Note: the PDK is modified. The flow below ran on ASAP7 with modified .lib files, in which the cells' delays, pin capacitances and power were randomly rescaled. The results are therefore not those of the original ASAP7. The other PDK files (.lef, .gds, wire RC) are unchanged.

$ cat config.mk
export PLATFORM = asap7
export DESIGN_NAME = demux_conductual
export DESIGN_NICKNAME = d
export VERILOG_FILES = /design/src/rtl/demux_conductual.sv
export SDC_FILE = /design/constraint.sdc
export NUM_CORES = 1
export LEC_CHECK = 0
export BUFFER_PORTS_ARGS = -buffer_cell BUFx2_ASAP7_75t_R
export CORE_MARGIN = 1.2
export CORE_UTILIZATION = 47
export CORNER = TC
export DETAILED_ROUTE_END_ITERATION = 12
export GPL_TIMING_DRIVEN = 0
export PLACE_DENSITY = 0.87
export SLEW_MARGIN = 20
export SYNTH_ARGS = -nofsm -noshare
export SYNTH_HDL_FRONTEND = slang
export SYNTH_SLANG_ARGS = --single-unit
export TC_NLDM_LIB_FILES = /design/modified/asap7sc7p5t_AO_RVT_TT_nldm_211120.lib /design/modified/asap7sc7p5t_INVBUF_RVT_TT_nldm_220122.lib /design/modified/asap7sc7p5t_OA_RVT_TT_nldm_211120.lib /design/modified/asap7sc7p5t_SIMPLE_RVT_TT_nldm_211120.lib /design/modified/asap7sc7p5t_SEQ_RVT_TT_nldm_220123.lib
$ cat constraint.sdc
# times in ps, capacitances in fF
create_clock -name clk -period 180 [get_ports clk]
set_clock_uncertainty 5 [all_clocks]
set_input_delay 54 -clock clk [delete_from_list [all_inputs] [get_ports clk]]
set_output_delay 54 -clock clk [all_outputs]
set_load 1 [all_outputs]
$ cat src/rtl/demux_conductual.sv
// -----------------------------------------------------------------------------
// demux_conductual
//   Receive side of the 2:1 alternating-lane link. Splits one interleaved
//   WIDTH-bit word stream back into two parallel lanes. In each pair, the first
//   word belongs to lane 1 and the second word belongs to lane 0. Each
//   completed pair appears on registered outputs together with a one-cycle
//   valid_out strobe.
//
// Optional build macro: DEMUX_PAIR_CNT_EN
//   When this macro is defined, the pair_cnt port and its wrapping
//   completed-pair counter are present. When it is undefined, both are absent.
//
// Ports
//   clk        in   rising-edge clock
//   reset_L    in   asynchronous active-low reset
//   data_in    in   interleaved input word (WIDTH)
//   valid_in   in   data_in is accepted at this edge (never back-pressured)
//   sync       in   realign: the word accepted at this edge starts a pair
//   data_0     out  lane-0 word of the last completed pair (registered)
//   data_1     out  lane-1 word of the last completed pair (registered)
//   valid_out  out  one-cycle strobe: a new pair is on data_0/data_1
//   pending    out  a lane-1 word is held (FSM state: EXPECT_L0)
//   pair_cnt   out  completed-pair count, wraps (DEMUX_PAIR_CNT_EN only)
//
// Handshake: a word transfers at every rising edge where valid_in is high.
// There is no ready signal; the block always accepts. valid_out is a plain
// strobe with no ready, and consumers must take data_0/data_1 in that cycle
// or sample them later, since the outputs hold until the next pair completes.
// -----------------------------------------------------------------------------
module demux_conductual #(
  parameter int unsigned WIDTH = 4,
  parameter int unsigned CNT_W = 8
) (
  input  logic             clk,
  input  logic             reset_L,
  input  logic [WIDTH-1:0] data_in,
  input  logic             valid_in,
  input  logic             sync,
  output logic [WIDTH-1:0] data_0,
  output logic [WIDTH-1:0] data_1,
  output logic             valid_out,
`ifdef DEMUX_PAIR_CNT_EN
  output logic [CNT_W-1:0] pair_cnt,
`endif
  output logic             pending
);

  if (CNT_W < 1) begin : g_bad_cnt_w
    $error("demux_conductual: CNT_W must be at least 1");
  end

  // The phase state doubles as the pending output, so pending is the
  // observable view of the FSM.
  typedef enum logic {
    EXPECT_L1 = 1'b0,
    EXPECT_L0 = 1'b1
  } state_e;

  state_e           state_q, state_d;
  logic [WIDTH-1:0] hold_q, hold_d;
  logic [WIDTH-1:0] data_0_q, data_0_d;
  logic [WIDTH-1:0] data_1_q, data_1_d;
  logic             valid_q, valid_d;

  always_ff @(posedge clk or negedge reset_L) begin
    if (!reset_L) begin
      state_q  <= EXPECT_L1;
      hold_q   <= '0;
      data_0_q <= '0;
      data_1_q <= '0;
      valid_q  <= 1'b0;
    end else begin
      state_q  <= state_d;
      hold_q   <= hold_d;
      data_0_q <= data_0_d;
      data_1_q <= data_1_d;
      valid_q  <= valid_d;
    end
  end

  always_comb begin
    state_d  = state_q;
    hold_d   = hold_q;
    data_0_d = data_0_q;
    data_1_d = data_1_q;
    valid_d  = 1'b0;

    if (sync) begin
      // Realign overrides the phase. Any half-pair already held is dropped
      // without producing a strobe.
      if (valid_in) begin
        hold_d  = data_in;
        state_d = EXPECT_L0;
      end else begin
        hold_d  = '0;
        state_d = EXPECT_L1;
      end
    end else begin
      unique case (state_q)
        EXPECT_L1: begin
          if (valid_in) begin
            hold_d  = data_in;
            state_d = EXPECT_L0;
          end
        end
        EXPECT_L0: begin
          // The held word survives arbitrary gaps until its partner arrives.
          if (valid_in) begin
            data_1_d = hold_q;
            data_0_d = data_in;
            valid_d  = 1'b1;
            state_d  = EXPECT_L1;
          end
        end
        default: state_d = EXPECT_L1;
      endcase
    end
  end

`ifdef DEMUX_PAIR_CNT_EN
  logic [CNT_W-1:0] cnt_q, cnt_d;

  // Advances at the same edge that raises valid_out and wraps naturally.
  // sync has no effect on this counter.
  always_comb begin
    cnt_d = cnt_q;
    if (valid_d) cnt_d = cnt_q + CNT_W'(1);
  end

  always_ff @(posedge clk or negedge reset_L) begin
    if (!reset_L) cnt_q <= '0;
    else          cnt_q <= cnt_d;
  end

  assign pair_cnt = cnt_q;
`endif

  assign data_0    = data_0_q;
  assign data_1    = data_1_q;
  assign valid_out = valid_q;
  assign pending   = (state_q == EXPECT_L0);

endmodule
$ cat asap7_excerpts/config.mk
# Some lines of asap7/config.mk
# The design's config.mk overrides what is set with ?=.
export DONT_USE_CELLS          = *x1p*_ASAP7* *xp*_ASAP7*
export DONT_USE_CELLS          += SDF* ICG*
export MIN_ROUTING_LAYER       ?= M2
export MIN_CLK_ROUTING_LAYER   ?= M4
export MAX_ROUTING_LAYER       ?= M7
$ cat asap7_excerpts/tech.lef
# Some lines of asap7/lef/asap7_tech_1x_201209.lef
LAYER M2
  TYPE ROUTING ;
  DIRECTION HORIZONTAL ;
  WIDTH 0.018 ;
  PITCH 0.045 0.036 ;
END M2
LAYER M3
  TYPE ROUTING ;
  DIRECTION VERTICAL ;
  PITCH 0.036 ;
  WIDTH 0.018 ;
END M3
LAYER M4
  TYPE ROUTING ;
  DIRECTION HORIZONTAL ;
  PITCH 0.048 ;
  WIDTH 0.024 ;
END M4
LAYER M5
  TYPE ROUTING ;
  DIRECTION VERTICAL ;
  PITCH 0.048 ;
  WIDTH 0.024 ;
END M5
LAYER M6
  TYPE ROUTING ;
  DIRECTION HORIZONTAL ;
  PITCH 0.064 ;
  WIDTH 0.032 ;
END M6
LAYER M7
  TYPE ROUTING ;
  DIRECTION VERTICAL ;
  PITCH 0.064 ;
  WIDTH 0.032 ;
  TYPE ROUTING ;
  DIRECTION VERTICAL ;
END M7
# Some lines of asap7/lef/asap7sc7p5t_28_R_1x_220121a.lef
SITE asap7sc7p5t
  CLASS CORE ;
  SIZE 0.054 BY 0.270 ;
END asap7sc7p5t
$ cat asap7_excerpts/setRC.tcl
# Some lines of asap7/setRC.tcl
# kohm/um and fF/um, for estimates until the routed wires are extracted.
set_layer_rc -layer M2 -resistance 4.62311E-02 -capacitance 1.84542E-01
set_layer_rc -layer M3 -resistance 3.63251E-02 -capacitance 1.53955E-01
set_layer_rc -layer M4 -resistance 2.03083E-02 -capacitance 1.89434E-01
set_layer_rc -layer M5 -resistance 1.93005E-02 -capacitance 1.71593E-01
set_layer_rc -layer M6 -resistance 1.18619E-02 -capacitance 1.76146E-01
set_layer_rc -layer M7 -resistance 1.25311E-02 -capacitance 1.47030E-01
set_wire_rc -signal -resistance 3.23151E-02 -capacitance 1.73323E-01
set_wire_rc -clock -resistance 5.13971E-02 -capacitance 1.44549E-01
$ cat asap7_excerpts/modified/cells.lib
/* modified .lib (not the original values) */
/* An excerpt, not the whole library; the values are the modified ones that the flow read. It holds,
   for a selection of cell families, the type with the most instances after synthesis of the first
   run. Some cells of the worst setup path after layout of the first run are included. Delay tables
   are given for some arcs of that path, cut to the rows and columns near its slews and loads. The
   other tables are samples, cut to their first index points. Units and nominal conditions, the same
   in each file, are given once. Other cells, attributes and tables are omitted. */
/* /design/modified/asap7sc7p5t_AO_RVT_TT_nldm_211120.lib (modified) */
library (asap7sc7p5t_AO_RVT_TT_nldm_211120) {
  delay_model : table_lookup;
  capacitive_load_unit (1,ff);
  leakage_power_unit : "1pW";
  time_unit : "1ps";
  voltage_unit : "1V";
  nom_voltage : 0.7;
  lu_table_template (delay_template_7x7_x1) {
    variable_1 : input_net_transition;
    variable_2 : total_output_net_capacitance;
  }
  power_lut_template (power_template_7x7_x1) {
    variable_1 : input_transition_time;
    variable_2 : total_output_net_capacitance;
  }
  cell (AO21x1_ASAP7_75t_R) {
    area : 0.08748;
    leakage_power () {
      value : 180.786;
    }
    pin (Y) {
      direction : output;
      function : "(A1 * A2) + (B)";
      timing () {
        related_pin : "A1";
        timing_sense : positive_unate;
        timing_type : combinational;
        cell_rise (delay_template_7x7_x1) {
          index_1 ("5, 10, 20");
          index_2 ("0.72, 1.44");
          values ( \
            "18.3431, 21.9433", \
            "19.5619, 23.1604", \
            "21.8008, 25.4031" \
          );
        }
      }
      internal_power () {
        related_pin : "B";
        when : "(!A1 * !A2)";
        rise_power (power_template_7x7_x1) {
          index_1 ("5, 10, 20");
          index_2 ("0.72, 1.44, 2.88");
          values ( \
            "0.116233, 0.120895, 0.124712", \
            "0.111449, 0.115848, 0.119805", \
            "0.106761, 0.110469, 0.115462" \
          );
        }
      }
    }
    pin (A1) {
      direction : input;
      capacitance : 0.383657;
      rise_capacitance : 0.383657;
      fall_capacitance : 0.377761;
    }
    pin (A2) {
      direction : input;
      capacitance : 0.393314;
      rise_capacitance : 0.393314;
      fall_capacitance : 0.393031;
    }
    pin (B) {
      direction : input;
      capacitance : 0.393809;
      rise_capacitance : 0.389512;
      fall_capacitance : 0.393809;
    }
  }
}
/* /design/modified/asap7sc7p5t_INVBUF_RVT_TT_nldm_220122.lib (modified) */
library (asap7sc7p5t_INVBUF_RVT_TT_nldm_211120) {
  lu_table_template (delay_template_7x7_x1) {
    variable_1 : input_net_transition;
    variable_2 : total_output_net_capacitance;
  }
  power_lut_template (power_template_7x7_x1) {
    variable_1 : input_transition_time;
    variable_2 : total_output_net_capacitance;
  }
  cell (BUFx3_ASAP7_75t_R) {
    area : 0.08748;
    pin (Y) {
      direction : output;
      function : "A";
      timing () {
        related_pin : "A";
        timing_sense : positive_unate;
        timing_type : combinational;
        cell_rise (delay_template_7x7_x1) {
          index_1 ("10, 20");
          index_2 ("1.44, 2.88, 5.76");
          values ( \
            "24.8066, 28.2795, 34.3966", \
            "29.579, 33.0174, 39.0934" \
          );
        }
      }
    }
    pin (A) {
      direction : input;
      capacitance : 0.560335;
      rise_capacitance : 0.560335;
      fall_capacitance : 0.560314;
    }
  }
  cell (BUFx6f_ASAP7_75t_R) {
    area : 0.1458;
    leakage_power () {
      value : 290.583;
    }
    pin (Y) {
      direction : output;
      function : "A";
      internal_power () {
        related_pin : "A";
        rise_power (power_template_7x7_x1) {
          index_1 ("5, 10");
          index_2 ("2.88, 5.76, 11.52");
          values ( \
            "0.520748, 0.544337, 0.567864", \
            "0.510027, 0.531923, 0.555723" \
          );
        }
      }
    }
    pin (A) {
      direction : input;
      capacitance : 1.07055;
      rise_capacitance : 1.0695;
      fall_capacitance : 1.07055;
    }
  }
  cell (INVx1_ASAP7_75t_R) {
    area : 0.04374;
    leakage_power () {
      value : 61.9021;
    }
    pin (Y) {
      direction : output;
      function : "!A";
      timing () {
        related_pin : "A";
        timing_sense : negative_unate;
        timing_type : combinational;
        cell_rise (delay_template_7x7_x1) {
          index_1 ("20, 40");
          index_2 ("0.72, 1.44");
          values ( \
            "12.7525, 16.7955", \
            "17.2589, 22.7685" \
          );
        }
      }
    }
    pin (A) {
      direction : input;
      capacitance : 0.446348;
      rise_capacitance : 0.446348;
      fall_capacitance : 0.446146;
    }
  }
}
/* /design/modified/asap7sc7p5t_OA_RVT_TT_nldm_211120.lib (modified) */
library (asap7sc7p5t_OA_RVT_TT_nldm_211120) {
  lu_table_template (delay_template_7x7_x1) {
    variable_1 : input_net_transition;
    variable_2 : total_output_net_capacitance;
  }
  cell (OA21x2_ASAP7_75t_R) {
    area : 0.10206;
    leakage_power () {
      value : 236.503;
    }
    pin (Y) {
      direction : output;
      function : "(A1 * B) + (A2 * B)";
      timing () {
        related_pin : "A1";
        timing_sense : positive_unate;
        timing_type : combinational;
        cell_rise (delay_template_7x7_x1) {
          index_1 ("5, 10, 20");
          index_2 ("1.44, 2.88, 5.76");
          values ( \
            "21.2452, 24.9598, 31.4071", \
            "22.7771, 26.4892, 32.9284", \
            "26.1113, 29.767, 36.2176" \
          );
        }
      }
    }
    pin (A1) {
      direction : input;
      capacitance : 0.560231;
      rise_capacitance : 0.552616;
      fall_capacitance : 0.560231;
    }
    pin (A2) {
      direction : input;
      capacitance : 0.59074;
      rise_capacitance : 0.589763;
      fall_capacitance : 0.59074;
    }
    pin (B) {
      direction : input;
      capacitance : 0.578381;
      rise_capacitance : 0.578381;
      fall_capacitance : 0.570762;
    }
  }
}
/* /design/modified/asap7sc7p5t_SIMPLE_RVT_TT_nldm_211120.lib (modified) */
library (asap7sc7p5t_SIMPLE_RVT_TT_nldm_211120) {
  lu_table_template (delay_template_7x7_x1) {
    variable_1 : input_net_transition;
    variable_2 : total_output_net_capacitance;
  }
  cell (AND3x1_ASAP7_75t_R) {
    area : 0.08748;
    leakage_power () {
      value : 83.6308;
    }
    pin (Y) {
      direction : output;
      function : "(A * B * C)";
      timing () {
        related_pin : "A";
        timing_sense : positive_unate;
        timing_type : combinational;
        cell_rise (delay_template_7x7_x1) {
          index_1 ("5, 10, 20");
          index_2 ("0.72, 1.44");
          values ( \
            "23.2174, 27.2267", \
            "24.5909, 28.6504", \
            "27.629, 31.5718" \
          );
        }
      }
    }
    pin (A) {
      direction : input;
      capacitance : 0.548472;
      rise_capacitance : 0.547865;
      fall_capacitance : 0.548472;
    }
    pin (B) {
      direction : input;
      capacitance : 0.514304;
      rise_capacitance : 0.514304;
      fall_capacitance : 0.503224;
    }
    pin (C) {
      direction : input;
      capacitance : 0.51363;
      rise_capacitance : 0.51363;
      fall_capacitance : 0.501528;
    }
  }
  cell (NAND2x2_ASAP7_75t_R) {
    area : 0.1458;
    leakage_power () {
      value : 255.459;
    }
    pin (Y) {
      direction : output;
      function : "(!A) + (!B)";
      timing () {
        related_pin : "A";
        timing_sense : negative_unate;
        timing_type : combinational;
        cell_rise (delay_template_7x7_x1) {
          index_1 ("5, 10");
          index_2 ("1.44, 2.88, 5.76");
          values ( \
            "8.2464, 10.6753, 15.2476", \
            "9.6012, 11.997, 16.712" \
          );
        }
      }
    }
    pin (A) {
      direction : input;
      capacitance : 1.71062;
      rise_capacitance : 1.71062;
      fall_capacitance : 1.64431;
    }
    pin (B) {
      direction : input;
      capacitance : 1.81517;
      rise_capacitance : 1.81394;
      fall_capacitance : 1.81517;
    }
  }
  cell (NOR2x2_ASAP7_75t_R) {
    area : 0.1458;
    leakage_power () {
      value : 183.821;
    }
    pin (Y) {
      direction : output;
      function : "(!A * !B)";
      timing () {
        related_pin : "A";
        timing_sense : negative_unate;
        timing_type : combinational;
        cell_rise (delay_template_7x7_x1) {
          index_1 ("5, 10, 20");
          index_2 ("1.44, 2.88, 5.76");
          values ( \
            "7.63403, 9.97539, 14.5819", \
            "8.85484, 11.2114, 15.8409", \
            "10.7805, 13.4126, 18.0772" \
          );
        }
      }
    }
    pin (A) {
      direction : input;
      capacitance : 1.73771;
      rise_capacitance : 1.67638;
      fall_capacitance : 1.73771;
    }
    pin (B) {
      direction : input;
      capacitance : 1.84575;
      rise_capacitance : 1.84575;
      fall_capacitance : 1.83917;
    }
  }
  cell (TIEHIx1_ASAP7_75t_R) {
    area : 0.04374;
    leakage_power () {
      value : 0.89437;
    }
    pin (H) {
      direction : output;
      function : "1";
    }
  }
  cell (XOR2x2_ASAP7_75t_R) {
    area : 0.16038;
    leakage_power () {
      value : 167.506;
    }
    pin (Y) {
      direction : output;
      function : "(A * !B) + (!A * B)";
      timing () {
        related_pin : "A";
        timing_sense : positive_unate;
        timing_type : combinational;
        when : "!B";
        cell_rise (delay_template_7x7_x1) {
          index_1 ("5, 10");
          index_2 ("1.44, 2.88");
          values ( \
            "21.7255, 25.41", \
            "22.8632, 26.5452" \
          );
        }
      }
    }
    pin (A) {
      direction : input;
      capacitance : 0.865587;
      rise_capacitance : 0.788798;
      fall_capacitance : 0.865587;
    }
    pin (B) {
      direction : input;
      capacitance : 0.913709;
      rise_capacitance : 0.913709;
      fall_capacitance : 0.906477;
    }
  }
}
/* /design/modified/asap7sc7p5t_SEQ_RVT_TT_nldm_220123.lib (modified) */
library (asap7sc7p5t_SEQ_RVT_TT_nldm_220123) {
  lu_table_template (delay_template_7x7) {
    variable_1 : input_net_transition;
    variable_2 : total_output_net_capacitance;
  }
  power_lut_template (passive_power_template_7x1) {
    variable_1 : input_transition_time;
  }
  cell (DFFASRHQNx1_ASAP7_75t_R) {
    area : 0.37908;
    leakage_power () {
      value : 447.26;
    }
    pin (QN) {
      direction : output;
      function : "IQN";
      timing () {
        related_pin : "CLK";
        timing_sense : non_unate;
        timing_type : rising_edge;
        cell_fall (delay_template_7x7) {
          index_1 ("10, 20, 40");
          index_2 ("0.72, 1.44, 2.88");
          values ( \
            "65.9139, 73.0266, 84.1134", \
            "70.0099, 77.1246, 88.2136", \
            "76.9127, 84.0359, 95.1282" \
          );
        }
      }
    }
    pin (CLK) {
      direction : input;
      capacitance : 0.347174;
      rise_capacitance : 0.347174;
      fall_capacitance : 0.345822;
      internal_power () {
        when : "(!D * !RESETN * !SETN * !QN)";
        rise_power (passive_power_template_7x1) {
          index_1 ("5, 10");
          values ( \
            "0.250993, 0.248262" \
          );
        }
      }
    }
    pin (D) {
      direction : input;
      capacitance : 0.421259;
      rise_capacitance : 0.421259;
      fall_capacitance : 0.419066;
    }
    pin (RESETN) {
      direction : input;
      capacitance : 0.554842;
      rise_capacitance : 0.554842;
      fall_capacitance : 0.552993;
    }
    pin (SETN) {
      direction : input;
      capacitance : 0.809588;
      rise_capacitance : 0.80793;
      fall_capacitance : 0.809588;
    }
    ff (IQN,IQNN) {
      clear : "!SETN";
      clocked_on : "CLK";
      next_state : "!D";
      preset : "!RESETN";
    }
  }
}
# results with the modified .lib
=== After elaboration in Yosys (flattened, before gate mapping) ===
Cells that the tools add are included.

* Bitwise gates (word level): 2
* Equality and inequality tests: 1
* Reductions and logical operators: 3
* Multiplexer cells: 10

{| class="wikitable"
|+ Operators with widths
! kind !! count
|-
| 4-bit two-way mux || 4
|-
| 1-bit two-way mux || 5
|-
| 3-bit AND reduction || 1
|-
| 2-bit inequality test (second input constant) || 1
|-
| 1-bit inverter || 2
|-
| 1-bit one-hot mux with 2 select lines || 1
|-
| 2-bit AND reduction || 1
|-
| 2-bit nonzero test || 1
|}

* Bits of input ports: 8
* Output and inout port bits: 10
* Flip-flop bits (word level): 14
* Word-level logic and storage cells: 21

=== Logic depth before layout (Yosys ltp) ===
Gate-level depths: netlist of the first run.

* Word-level depth: 3
* Mapped depth: 4
* Mapped depth without buffers: 3

=== Least setup slack after synthesis of the first run ===
Ideal clock, no wire load.

* Path kind: register to register
* Start: register state_q, in the netlist pending
* End: register data_0_q[0], in the netlist data_0[0]
* Period minus slack after synthesis: 202.5 ps
* Buffers on the path: 1
* Path slack: -22.5 ps
* Arrival: 174.5 ps
* Library setup time: 22.9 ps
* Cell stages (with the launch flop): 5
* Data required time: 152.1 ps
* Cells stage by stage: DFFASRHQNx1 > NOR2x2 > AND3x1 > AO21x1 > BUFx3

* Word-level cells in the longest chain between the ends: 1

{| class="wikitable"
|+ RTL lines
! element !! RTL line !! source
|-
| start: declaration || 59 || <nowiki>state_e state_q, state_d;</nowiki>
|-
| start signal: assignment || 73 || <nowiki>state_q <= state_d;</nowiki>
|-
| 3-bit AND reduction (no line) || - ||
|-
| end signal: assignment || 75 || <nowiki>data_0_q <= data_0_d;</nowiki>
|-
| end: declaration || 61 || <nowiki>logic [WIDTH-1:0] data_0_q, data_0_d;</nowiki>
|}

No other way between the ends.
A chain may end at the register's enable or synchronous reset.

=== Worst setup path after layout of the first run ===
* Start: register state_q, in the netlist pending
* End: output pending

{| class="wikitable"
|+ RTL lines
! element !! RTL line !! source
|-
| end: declaration || 45 || <nowiki>output logic pending</nowiki>
|}

No word-level cell between the ends.

=== Cells and area after synthesis of the first run, for the excerpt's cell types ===
{| class="wikitable"
|+ Instances and area
! cell !! count !! area of all instances (um^2)
|-
| INVx1 || 15 || 0.656
|-
| DFFASRHQNx1 || 14 || 5.307
|-
| AO21x1 || 8 || 0.700
|-
| OA21x2 || 6 || 0.612
|-
| BUFx6f || 5 || 0.729
|-
| AND3x1 || 3 || 0.262
|-
| BUFx3 || 3 || 0.262
|-
| XOR2x2 || 1 || 0.160
|-
| NAND2x2 || 1 || 0.146
|-
| NOR2x2 || 1 || 0.146
|-
| TIEHIx1 || 1 || 0.044
|-
| other types (2) || 5 || 0.700
|-
| total || 63 || 9.725
|}

=== Cell delays on the worst setup path of the routed design of the first run ===
Extracted parasitics: loads include the wires, and delays are computed at the effective capacitance, not at the whole load.

* Path kind: register to output
* Clock arrival at the launching flip-flop: 60.7 ps

{| class="wikitable"
|+ Arcs
! cell !! arc !! transitions !! wire delay to the input (ps) !! input transition (ps) !! fanout !! output load (fF) !! cell delay (ps) !! arrival at the output (ps)
|-
| DFFASRHQNx1 || CLK to QN || rise to fall || 0.0 || 32.4 || 2 || 1.37 || 80.7 || 141.3
|-
| INVx1 || A to Y || fall to rise || 0.2 || 33.0 || 1 || 0.64 || 15.1 || 156.7
|-
| BUFx3 || A to Y || rise to rise || 0.1 || 16.3 || 1 || 1.21 || 27.2 || 183.9
|}

* Arrival: 184.0 ps
* Data required time: 121.0 ps
* Path slack: -63.0 ps

# results with the modified .lib
==> impl_metrics.csv, run 1 <==
group,metric,value,unit
grt,grt_pass1_vias,681,
die,io_pins,18,
setup_path,r2r_setup_slack,-55,ps
setup_path,crit_type,"reg2out",
status,violations,"setup timing",
yosys,synthDistinctLibCells,13,
layout,drive_gt1_share,51.5,%
sta,worst_pin_slew,70.3,ps
sta,setup_slack,-63.0,ps
yosys,yosysWarningCount,1,
sta,finalCriticalPeriod,243,ps
placement,dp.cells,125,
route,vias_per_cell,4.98,
layout,fin_cells,135,
route,firstDrtPassIters,2,
layout,area_growth,39.9,%
power,leakage,10.3,nW
route,drc,0,
route,wl,172,um
die,num_rows,16,
die,coreArea,19.4,um^2
power,vdd_ir_drop_max,6.60,mV
yosys,synthAdderAreaFrac,0,%
job,maxCapViolations,0,
setup_path,ff2ff_path_depth,5,
setup_path,required,121,ps
yosys,yosysSeqAreaShare,54.6,%
grt,grt_pass1_wl,291,um
yosys,synthCells,63,
cts,htree_levels,1,
yosys,ys_ff_latch,14,
placement,place.gp.congestion,0.450,
cts,tritoncts,"done",
placement,hpwlAfterDp,127,um
cts,root_buffer,"BUFx2",
cts,cts_buffers,3,
grt,grt_use_total,4.85,%
min_path,holdCritPathClass,"in2async",
setup_path,crit_arrival,184,ps
sta,relSlewSlack,78.0,%
yosys,synthSimpleGateAreaFrac,5.70,%
setup_path,cp-end-kind,"primary output",
cts,clk_latency,61,ps
layout,fin_nets,112,
die,start_util,50.2,%
die,dieArea,48.3,um^2
route,drt_iter0_markers,6,
status,status,"finished with violations",
placement,numPortBuffers,17,
sta,drv_slew,0,
cts,clock_sinks,14,
yosys,yosys.area_share.xor_xnor,1.65,%
setup_path,cp_max_fo,2,
setup_path,start_kind,"flop",
sta,final.period_utilization,135,%
layout,insertedDiodeCount,0,
cts,path_clk_slew,32,ps
grt,grt_start_max_net_pins,15,
die,fp.dieH,6.95,um
grt,gr-total-overflow,0,
die,die-width,6.95,um
yosys,syn_area_per_cell,0.154,um^2
route,ant_nets,0,
yosys,synth_compound_area_share,20.7,%
cts,cts_max_path_buffers,2,
sta,rsz0062_at_grt,"yes",
route,dr_total_vias,672,
sta,fmax,4.11,GHz
placement,preCtsSetupSlack,-38.0,ps
yosys,synth_comb_area_leader,"compound AO/OA/AOI/OAI gates",
route,wl_per_cell,1.27,um
power,cellPowerDensity,20100,mW/mm^2
sta,hold_viol,0,
yosys,syn_area,9.73,um^2
sta,setup_viol,24,
[Yosys cell counts, drive strengths merged]
library cell  instances  area (um^2)
INV                  15        0.656
AO22                  4        0.583
AND3                  3        0.262
XOR2                  1        0.160
TIEHI                 1       0.0437
NOR2                  1        0.146
DFFASRHQN            14         5.31
AO21                  8        0.700
BUF                   8        0.991
NAND2                 1        0.146
OA21                  6        0.612
AOI21                 1        0.117
[worst paths after layout]
check                            from         to
setup / recovery              pending    pending
hold / removal                reset_L  data_1[3]
setup reg to reg              pending  data_0[0]
hold reg to reg             hold_q[2]  data_1[2]
max in group asynchronous     reset_L  data_0[1]
min in group clk           data_in[1]  data_0[1]
[critical path, cell delays in order (launching register included)]
cell         delay (ps)
DFFASRHQNx1          81
INVx1                15
BUFx3                27
[registers in the layout, summed over array words and instances, names as in the netlist]
name       count
data_0         4
pending        1
valid_out      1
hold_q         4
data_1         4
[through the flow]
stage	total power (W)	TNS, ps	utilization, %	area, um^2	hold slack, ps
floorplan	0.000167	-107	-	10.3	23.2
global placement	0.000194	-307	64.4	12.5	59.1
detailed placement	0.000195	-317	64.4	12.5	59.3
CTS	0.000264	-1071	68.4	13.3	10.2
global route	0.000284	-1214	70.3	13.6	9.38
finish	0.000273	-1062	70.3	13.6	9.04
[timing repair]
item	in CTS	in global routing
endpoints found under the setup margin	23	24
endpoints found under the hold margin	14	0
setup buffers	1	3
gates resized for setup	10	6
hold buffers	1	0
cloned	1	0
[cells in the final DEF (no fill, tap or decap)]
| master | instances |
|---|---|
| BUFx2 | 11 |
| AND3x1 | 3 |
| DFFASRHQNx1 | 14 |
| AOI21x1 | 1 |
| BUFx3 | 17 |
| NOR2x2 | 1 |
| INVx1 | 9 |
| BUFx6f | 5 |
| TIEHIx1 | 14 |
| INVx2 | 6 |
| AO21x1 | 8 |
| NAND2x2 | 1 |
| NOR2x1 | 1 |
| AO22x2 | 4 |
| XOR2x2 | 1 |
| OA21x2 | 6 |
| BUFx8 | 1 |
[power by group]
| group | switching (W) | internal, W | leakage (nW) |
|---|---|---|---|
| Combinational | 0.0000384 | 0.0000723 | 6.22 |
| Clock | 0.0000244 | 0.0000368 | 0.315 |
| Sequential | 0.00000624 | 0.0000951 | 3.73 |
| Total | 0.0000691 | 0.000204 | 10.3 |
[kinds of logic (layout without fill, tap and decap cells)]
| kind of cell | Yosys count | after routing |
|---|---|---|
| buffers and inverters | 23 | 49 |
| AOI/OAI and AO/OA | 19 | 19 |
| other | 1 | 14 |
| DFF | 14 | 14 |
| xor gates and xnor gates | 1 | 1 |
| and+or+nand+nor | 5 | 6 |
[area by class of cell]
cell class / instances / area, um^2
tap: 32 / 0.933
inverter: 15 / 0.744
multi-input combinational: 26 / 2.81
timing repair buffer: 22 / 1.81
buffer: 8 / 0.991
tie: 14 / 0.612
fill: 105 / 5.76
clock buffer: 4 / 0.394
sequential: 14 / 5.31
[per-layer routing]
layer  GRT usage (%)  vias to the layer above  routed length, um
M2              9.71                      369                 67
M4              2.12                       11                 13
M3              9.26                       35                 82
M6                 0                        0                  0
M7                 0                        -                  0
M5              2.87                        0                  8
M1                 -                      257                  -
Note: power is estimated with default switching activity, not from simulation.
==> inputs of run 2 (changes only) <==
- CORE_UTILIZATION: 47 -> 49
- clock period: 180 -> 240 ps (I/O delays scaled with it)
# results with the modified .lib
==> run 2 against run 1 <==
Worst setup slack improved by 40 ps. Power decreased by 24%. Global-route usage decreased by 0.11 points. Largest cell class unchanged. Count of clock-buffer cells in the layout unchanged. The run still ends with setup timing unresolved. Largest power group unchanged. Sequential power decreased by 24%. Highest routed layer unchanged.
==> impl_metrics.csv, run 2 (synthesis gave the netlist of run 1 again) <==
group,metric,value,unit
status,status,"finished with violations",
status,violations,"setup timing",
cts,clk_latency,60,ps
power,cellPowerDensity,15300,mW/mm^2
cts,path_clk_slew,33,ps
sta,rsz0062_at_grt,"yes",
sta,final.period_utilization,110,%
placement,hpwlAfterDp,126,um
grt,grt_pass1_vias,653,
setup_path,cp_slowest_cell,"DFFASRHQNx1",
die,fp.dieH,6.85,um
grt,grt_use_total,4.74,%
setup_path,worstPathCellList,"INVx1 -> BUFx3",
die,die-width,6.85,um
route,wl_per_cell,1.30,um
setup_path,required,163,ps
layout,area_growth,40.6,%
route,vias_per_cell,4.92,
die,coreArea,17.7,um^2
layout,mostFrequentLayoutCell,"BUFx3",
die,start_util,54.9,%
power,vdd_ir_drop_max,4.73,mV
setup_path,start_kind,"flop",
setup_path,cp_max_fo,2,
min_path,holdCritPathClass,"in2async",
placement,placed_area,12.4,um^2
setup_path,crit_arrival,186,ps
route,dr_total_vias,659,
job,maxCapViolations,0,
sta,relSlewSlack,77.6,%
sta,setup_tns,-137,ps
cts,cts_buffers,3,
die,num_rows,15,
route,wl,174,um
placement,place.gp.congestion,0.471,
route,wl_m4,18,um
power,leakage,10.5,nW
sta,holdWs,4.65,ps
grt,grt_pass1_wl,296,um
layout,design_area,13.7,um^2
setup_path,cp-end-kind,"primary output",
layout,post-route-util,77.2,%
die,dieArea,47.0,um^2
sta,fmax,3.80,GHz
layout,layout_common_cells,"BUFx3, DFFASRHQNx1, TIEHIx1",
grt,gr-total-overflow,0,
cts,root_buffer,"BUFx2",
die,io_pins,18,
route,ant_nets,0,
layout,nFillCells,94,
layout,drive_gt1_share,53.8,%
setup_path,worst-path-buf-inv,2,
cts,hold_buffers,0,
route,drc,0,
route,firstDrtPassIters,3,
setup_path,crit_type,"reg2out",
cts,clock_sinks,14,
setup_path,cpPeakStageDelay,82,ps
sta,setup_slack,-22.9,ps
route,wl_m2,67,um
sta,finalCriticalPeriod,263,ps
sta,hold_viol,0,
sta,drv_slew,0,
route,dr_wl_m3,81,um
sta,setup_viol,10,
placement,numPortBuffers,17,
layout,fin_nets,113,
power,fin_total_pwr,0.000209,W
cts,tritoncts,"done",
layout,insertedDiodeCount,0,
sta,worst_pin_slew,71.6,ps
route,drt_iter0_markers,2,
cts,cts_max_path_buffers,2,
setup_path,crit_family,"flip-flops",
grt,grt_start_max_net_pins,15,
cts,htree_levels,1,
==> run 2: final cells by class <==
| class | count | area [um^2] | share of cell area [%] |
|---|---|---|---|
| well taps | 30 | 0.875 | 6.40 |
| inverters | 15 | 0.773 | 5.65 |
| clock buffers | 4 | 0.394 | 2.88 |
| multi-input cells | 26 | 2.81 | 20.6 |
| repair buffers | 23 | 1.91 | 14.0 |
| tie cells | 14 | 0.612 | 4.48 |
| flip-flops and latches | 14 | 5.31 | 38.8 |
| plain buffers | 8 | 0.991 | 7.25 |
==> run 2: where the power goes <==
| part | total [W] | internal [W] | switching [W] |
|---|---|---|---|
| registers | 0.0000764 | 0.0000713 | 0.00000516 |
| logic | 0.0000857 | 0.0000562 | 0.0000295 |
| clock network | 0.0000468 | 0.0000276 | 0.0000192 |
==> run 2: final timing paths <==
| check | start | endpoint | slack [ps] | cells after the start |
|---|---|---|---|---|
| max reg2reg | pending | data_0[3] | 5 | 5 |
| min reg2reg | hold_q[1] | data_1[1] | 72 | 2 |
| max | pending | pending | -23 | 2 |
| max in group asynchronous | reset_L | data_0[0] | 202 | 1 |
| min | reset_L | data_0[1] | 5 | 1 |
| min in group clk | data_in[1] | data_0[1] | 28 | 2 |
==> run 2: stage by stage <==
stage                     cells  setup WS (ps)
after floorplan              76           37.5
after global placement      123           6.12
after detailed placement    123           3.58
after CTS                   128          -18.7
after global routing        134          -31.2
final                       134          -22.9
==> run 2: timing repair <==
item,in CTS,in global routing
endpoints found under the setup margin,10,13
resized for setup,12,6
gates cloned,0,1
setup buffers,1,5
pin swaps,0,0
==> run 2: metal layers <==
metal / GRT usage, % / up-vias / share of wire, %
M1: - / 259 / -
M2: 9.55 / 358 / 39
M3: 9.38 / 33 / 47
M4: 2.48 / 9 / 10
M5: 1.76 / 0 / 4.0
M6: 0 / 0 / 0
M7: 0 / - / 0
==> inputs of run 3 (changes only) <==
- BUFFER_PORTS_ARGS: -buffer_cell BUFx2_ASAP7_75t_R -> default
- DONT_BUFFER_PORTS: default -> 1
- PLACE_DENSITY: 0.87 -> 0.77
# results with the modified .lib
==> run 3 against run 2 <==
The run now ends clean. Worst setup slack better by 31 ps. Largest power group is now registers. Via count down 14%. Largest cell class unchanged. Fmax up 13%.
==> impl_metrics.csv, run 3 (synthesis gave the netlist of run 1 again) <==
group,metric,value,unit
die,start_util,54.9,%
sta,rsz0062_at_grt,"no",
grt,grt_use_total,4.23,%
grt,grt_pass1_vias,536,
layout,fin_cells,111,
route,dr_wl_m3,63,um
sta,holdWs,7.33,ps
job,maxCapViolations,0,
die,coreArea,17.7,um^2
sta,setup_tns,0,ps
die,die-width,6.85,um
sta,fmax,4.31,GHz
setup_path,required,275,ps
layout,nFillCells,91,
grt,grt_pass1_wl,250,um
route,wl_m4,25,um
die,io_pins,18,
layout,fin_nets,91,
min_path,holdCritPathClass,"in2async",
sta,worst_pin_slew,67.8,ps
sta,final.period_utilization,96.8,%
cts,htree_levels,1,
layout,mostFrequentLayoutCell,"INVx1",
route,ant_nets,0,
layout,area_growth,18.7,%
cts,clock_sinks,14,
cts,clk_latency,57,ps
cts,root_buffer,"BUFx2",
cts,cts_buffers,3,
power,leakage,8.50,nW
cts,cts_max_path_buffers,2,
route,wl,150,um
cts,path_clk_slew,29,ps
route,wl_per_cell,1.35,um
setup_path,crit_type,"reg2reg",
die,dieArea,47.0,um^2
grt,grt_start_max_net_pins,15,
sta,hold_viol,0,
setup_path,cp-end-kind,"flop",
setup_path,crit_arrival,267,ps
route,drt_iter0_markers,11,
cts,cts.repair.resized,0,
route,wl_m2,48,um
setup_path,cp_max_fo,10,
grt,gr-total-overflow,0,
power,vdd_ir_drop_max,4.32,mV
layout,insertedDiodeCount,0,
setup_path,start_kind,"flop",
route,firstDrtPassIters,2,
cts,tritoncts,"done",
placement,hpwlAfterDp,115,um
sta,relSlewSlack,78.8,%
placement,place.gp.congestion,0.457,
placement,numPortBuffers,0,
sta,drv_slew,0,
layout,drive_gt1_share,32.1,%
status,status,"complete, no violations",
route,vias_per_cell,5.09,
placement,dp.cells,106,
die,num_rows,15,
route,drc,0,
layout,layout_common_cells,"INVx1, DFFASRHQNx1, TIEHIx1",
die,fp.dieH,6.85,um
route,dr_total_vias,565,
sta,finalCriticalPeriod,232,ps
sta,setup_viol,0,
power,cellPowerDensity,13800,mW/mm^2
==> run 3: changes by cell type in the layout (fill, tap and decap cells not counted) <==
cell,previous run,this run
BUFx3,19,4
INVx1,7,15
INVx2,8,0
BUFx2,10,4
BUFx8,1,0
NOR2x1,1,0
==> run 3: through the flow <==
step / total power [W] / worst slack (ps) / util [%] / cell area [um^2]
after floorplan: 0.000125 / 37.5 / - / 10.3
after global placement: 0.000129 / 30.9 / 63.0 / 11.2
after detailed placement: 0.000130 / 30.0 / 63.0 / 11.2
after CTS: 0.000162 / 7.00 / 65.2 / 11.5
after global routing: 0.000167 / 2.12 / 65.2 / 11.5
final: 0.000160 / 7.79 / 65.2 / 11.5
==> run 3: repair_timing <==
action	4_1_cts	5_1_grt
endpoints found under the hold margin	14	0
setup buffers	1	0
hold buffers	1	0
setup endpoints to repair	1	0
==> run 3: final timing paths <==
| check | from | end | slack (ps) | cells after the start |
|---|---|---|---|---|
| hold / removal | reset_L | data_0[3] | 7 | 1 |
| setup reg to reg | pending | data_0[3] | 8 | 5 |
| hold reg to reg | hold_q[0] | data_1[0] | 73 | 2 |
| setup / recovery | pending | data_0[3] | 8 | 5 |
| min in group clk | data_in[1] | data_0[1] | 7 | 1 |
| max in group asynchronous | reset_L | data_1[2] | 200 | 1 |
==> run 3: layout make-up <==
cell class	count	area [um^2]	area share [%]
Tap cell	30	0.875	7.58
Tie cell	14	0.612	5.30
Clock buffer	3	0.219	1.89
Inverter	15	0.656	5.68
Buffer	8	0.991	8.59
Multi-Input combinational cell	25	2.73	23.6
Sequential cell	14	5.31	46.0
Timing Repair Buffer	2	0.160	1.39
==> run 3: critical path: stages (launching register included) <==
cell	delay, ps
DFFASRHQNx1	78
BUFx3	41
NOR2x2	21
AND3x1	28
AO21x1	17
BUFx3	24
==> run 3: power breakdown <==
part	total [W]	switching, W	internal (W)
Sequential	0.0000746	0.00000320	0.0000714
Combinational	0.0000553	0.0000227	0.0000326
Clock	0.0000298	0.0000165	0.0000133
Total	0.000160	0.0000423	0.000117
==> run 3: layer usage <==
| metal | share of wire, % | track usage (%) |
|---|---|---|
| M5 | 8.0 | 2.72 |
| M2 | 32 | 8.17 |
| M6 | 0 | 0 |
| M4 | 17 | 2.40 |
| M3 | 42 | 7.68 |
| M7 | 0 | 0 |
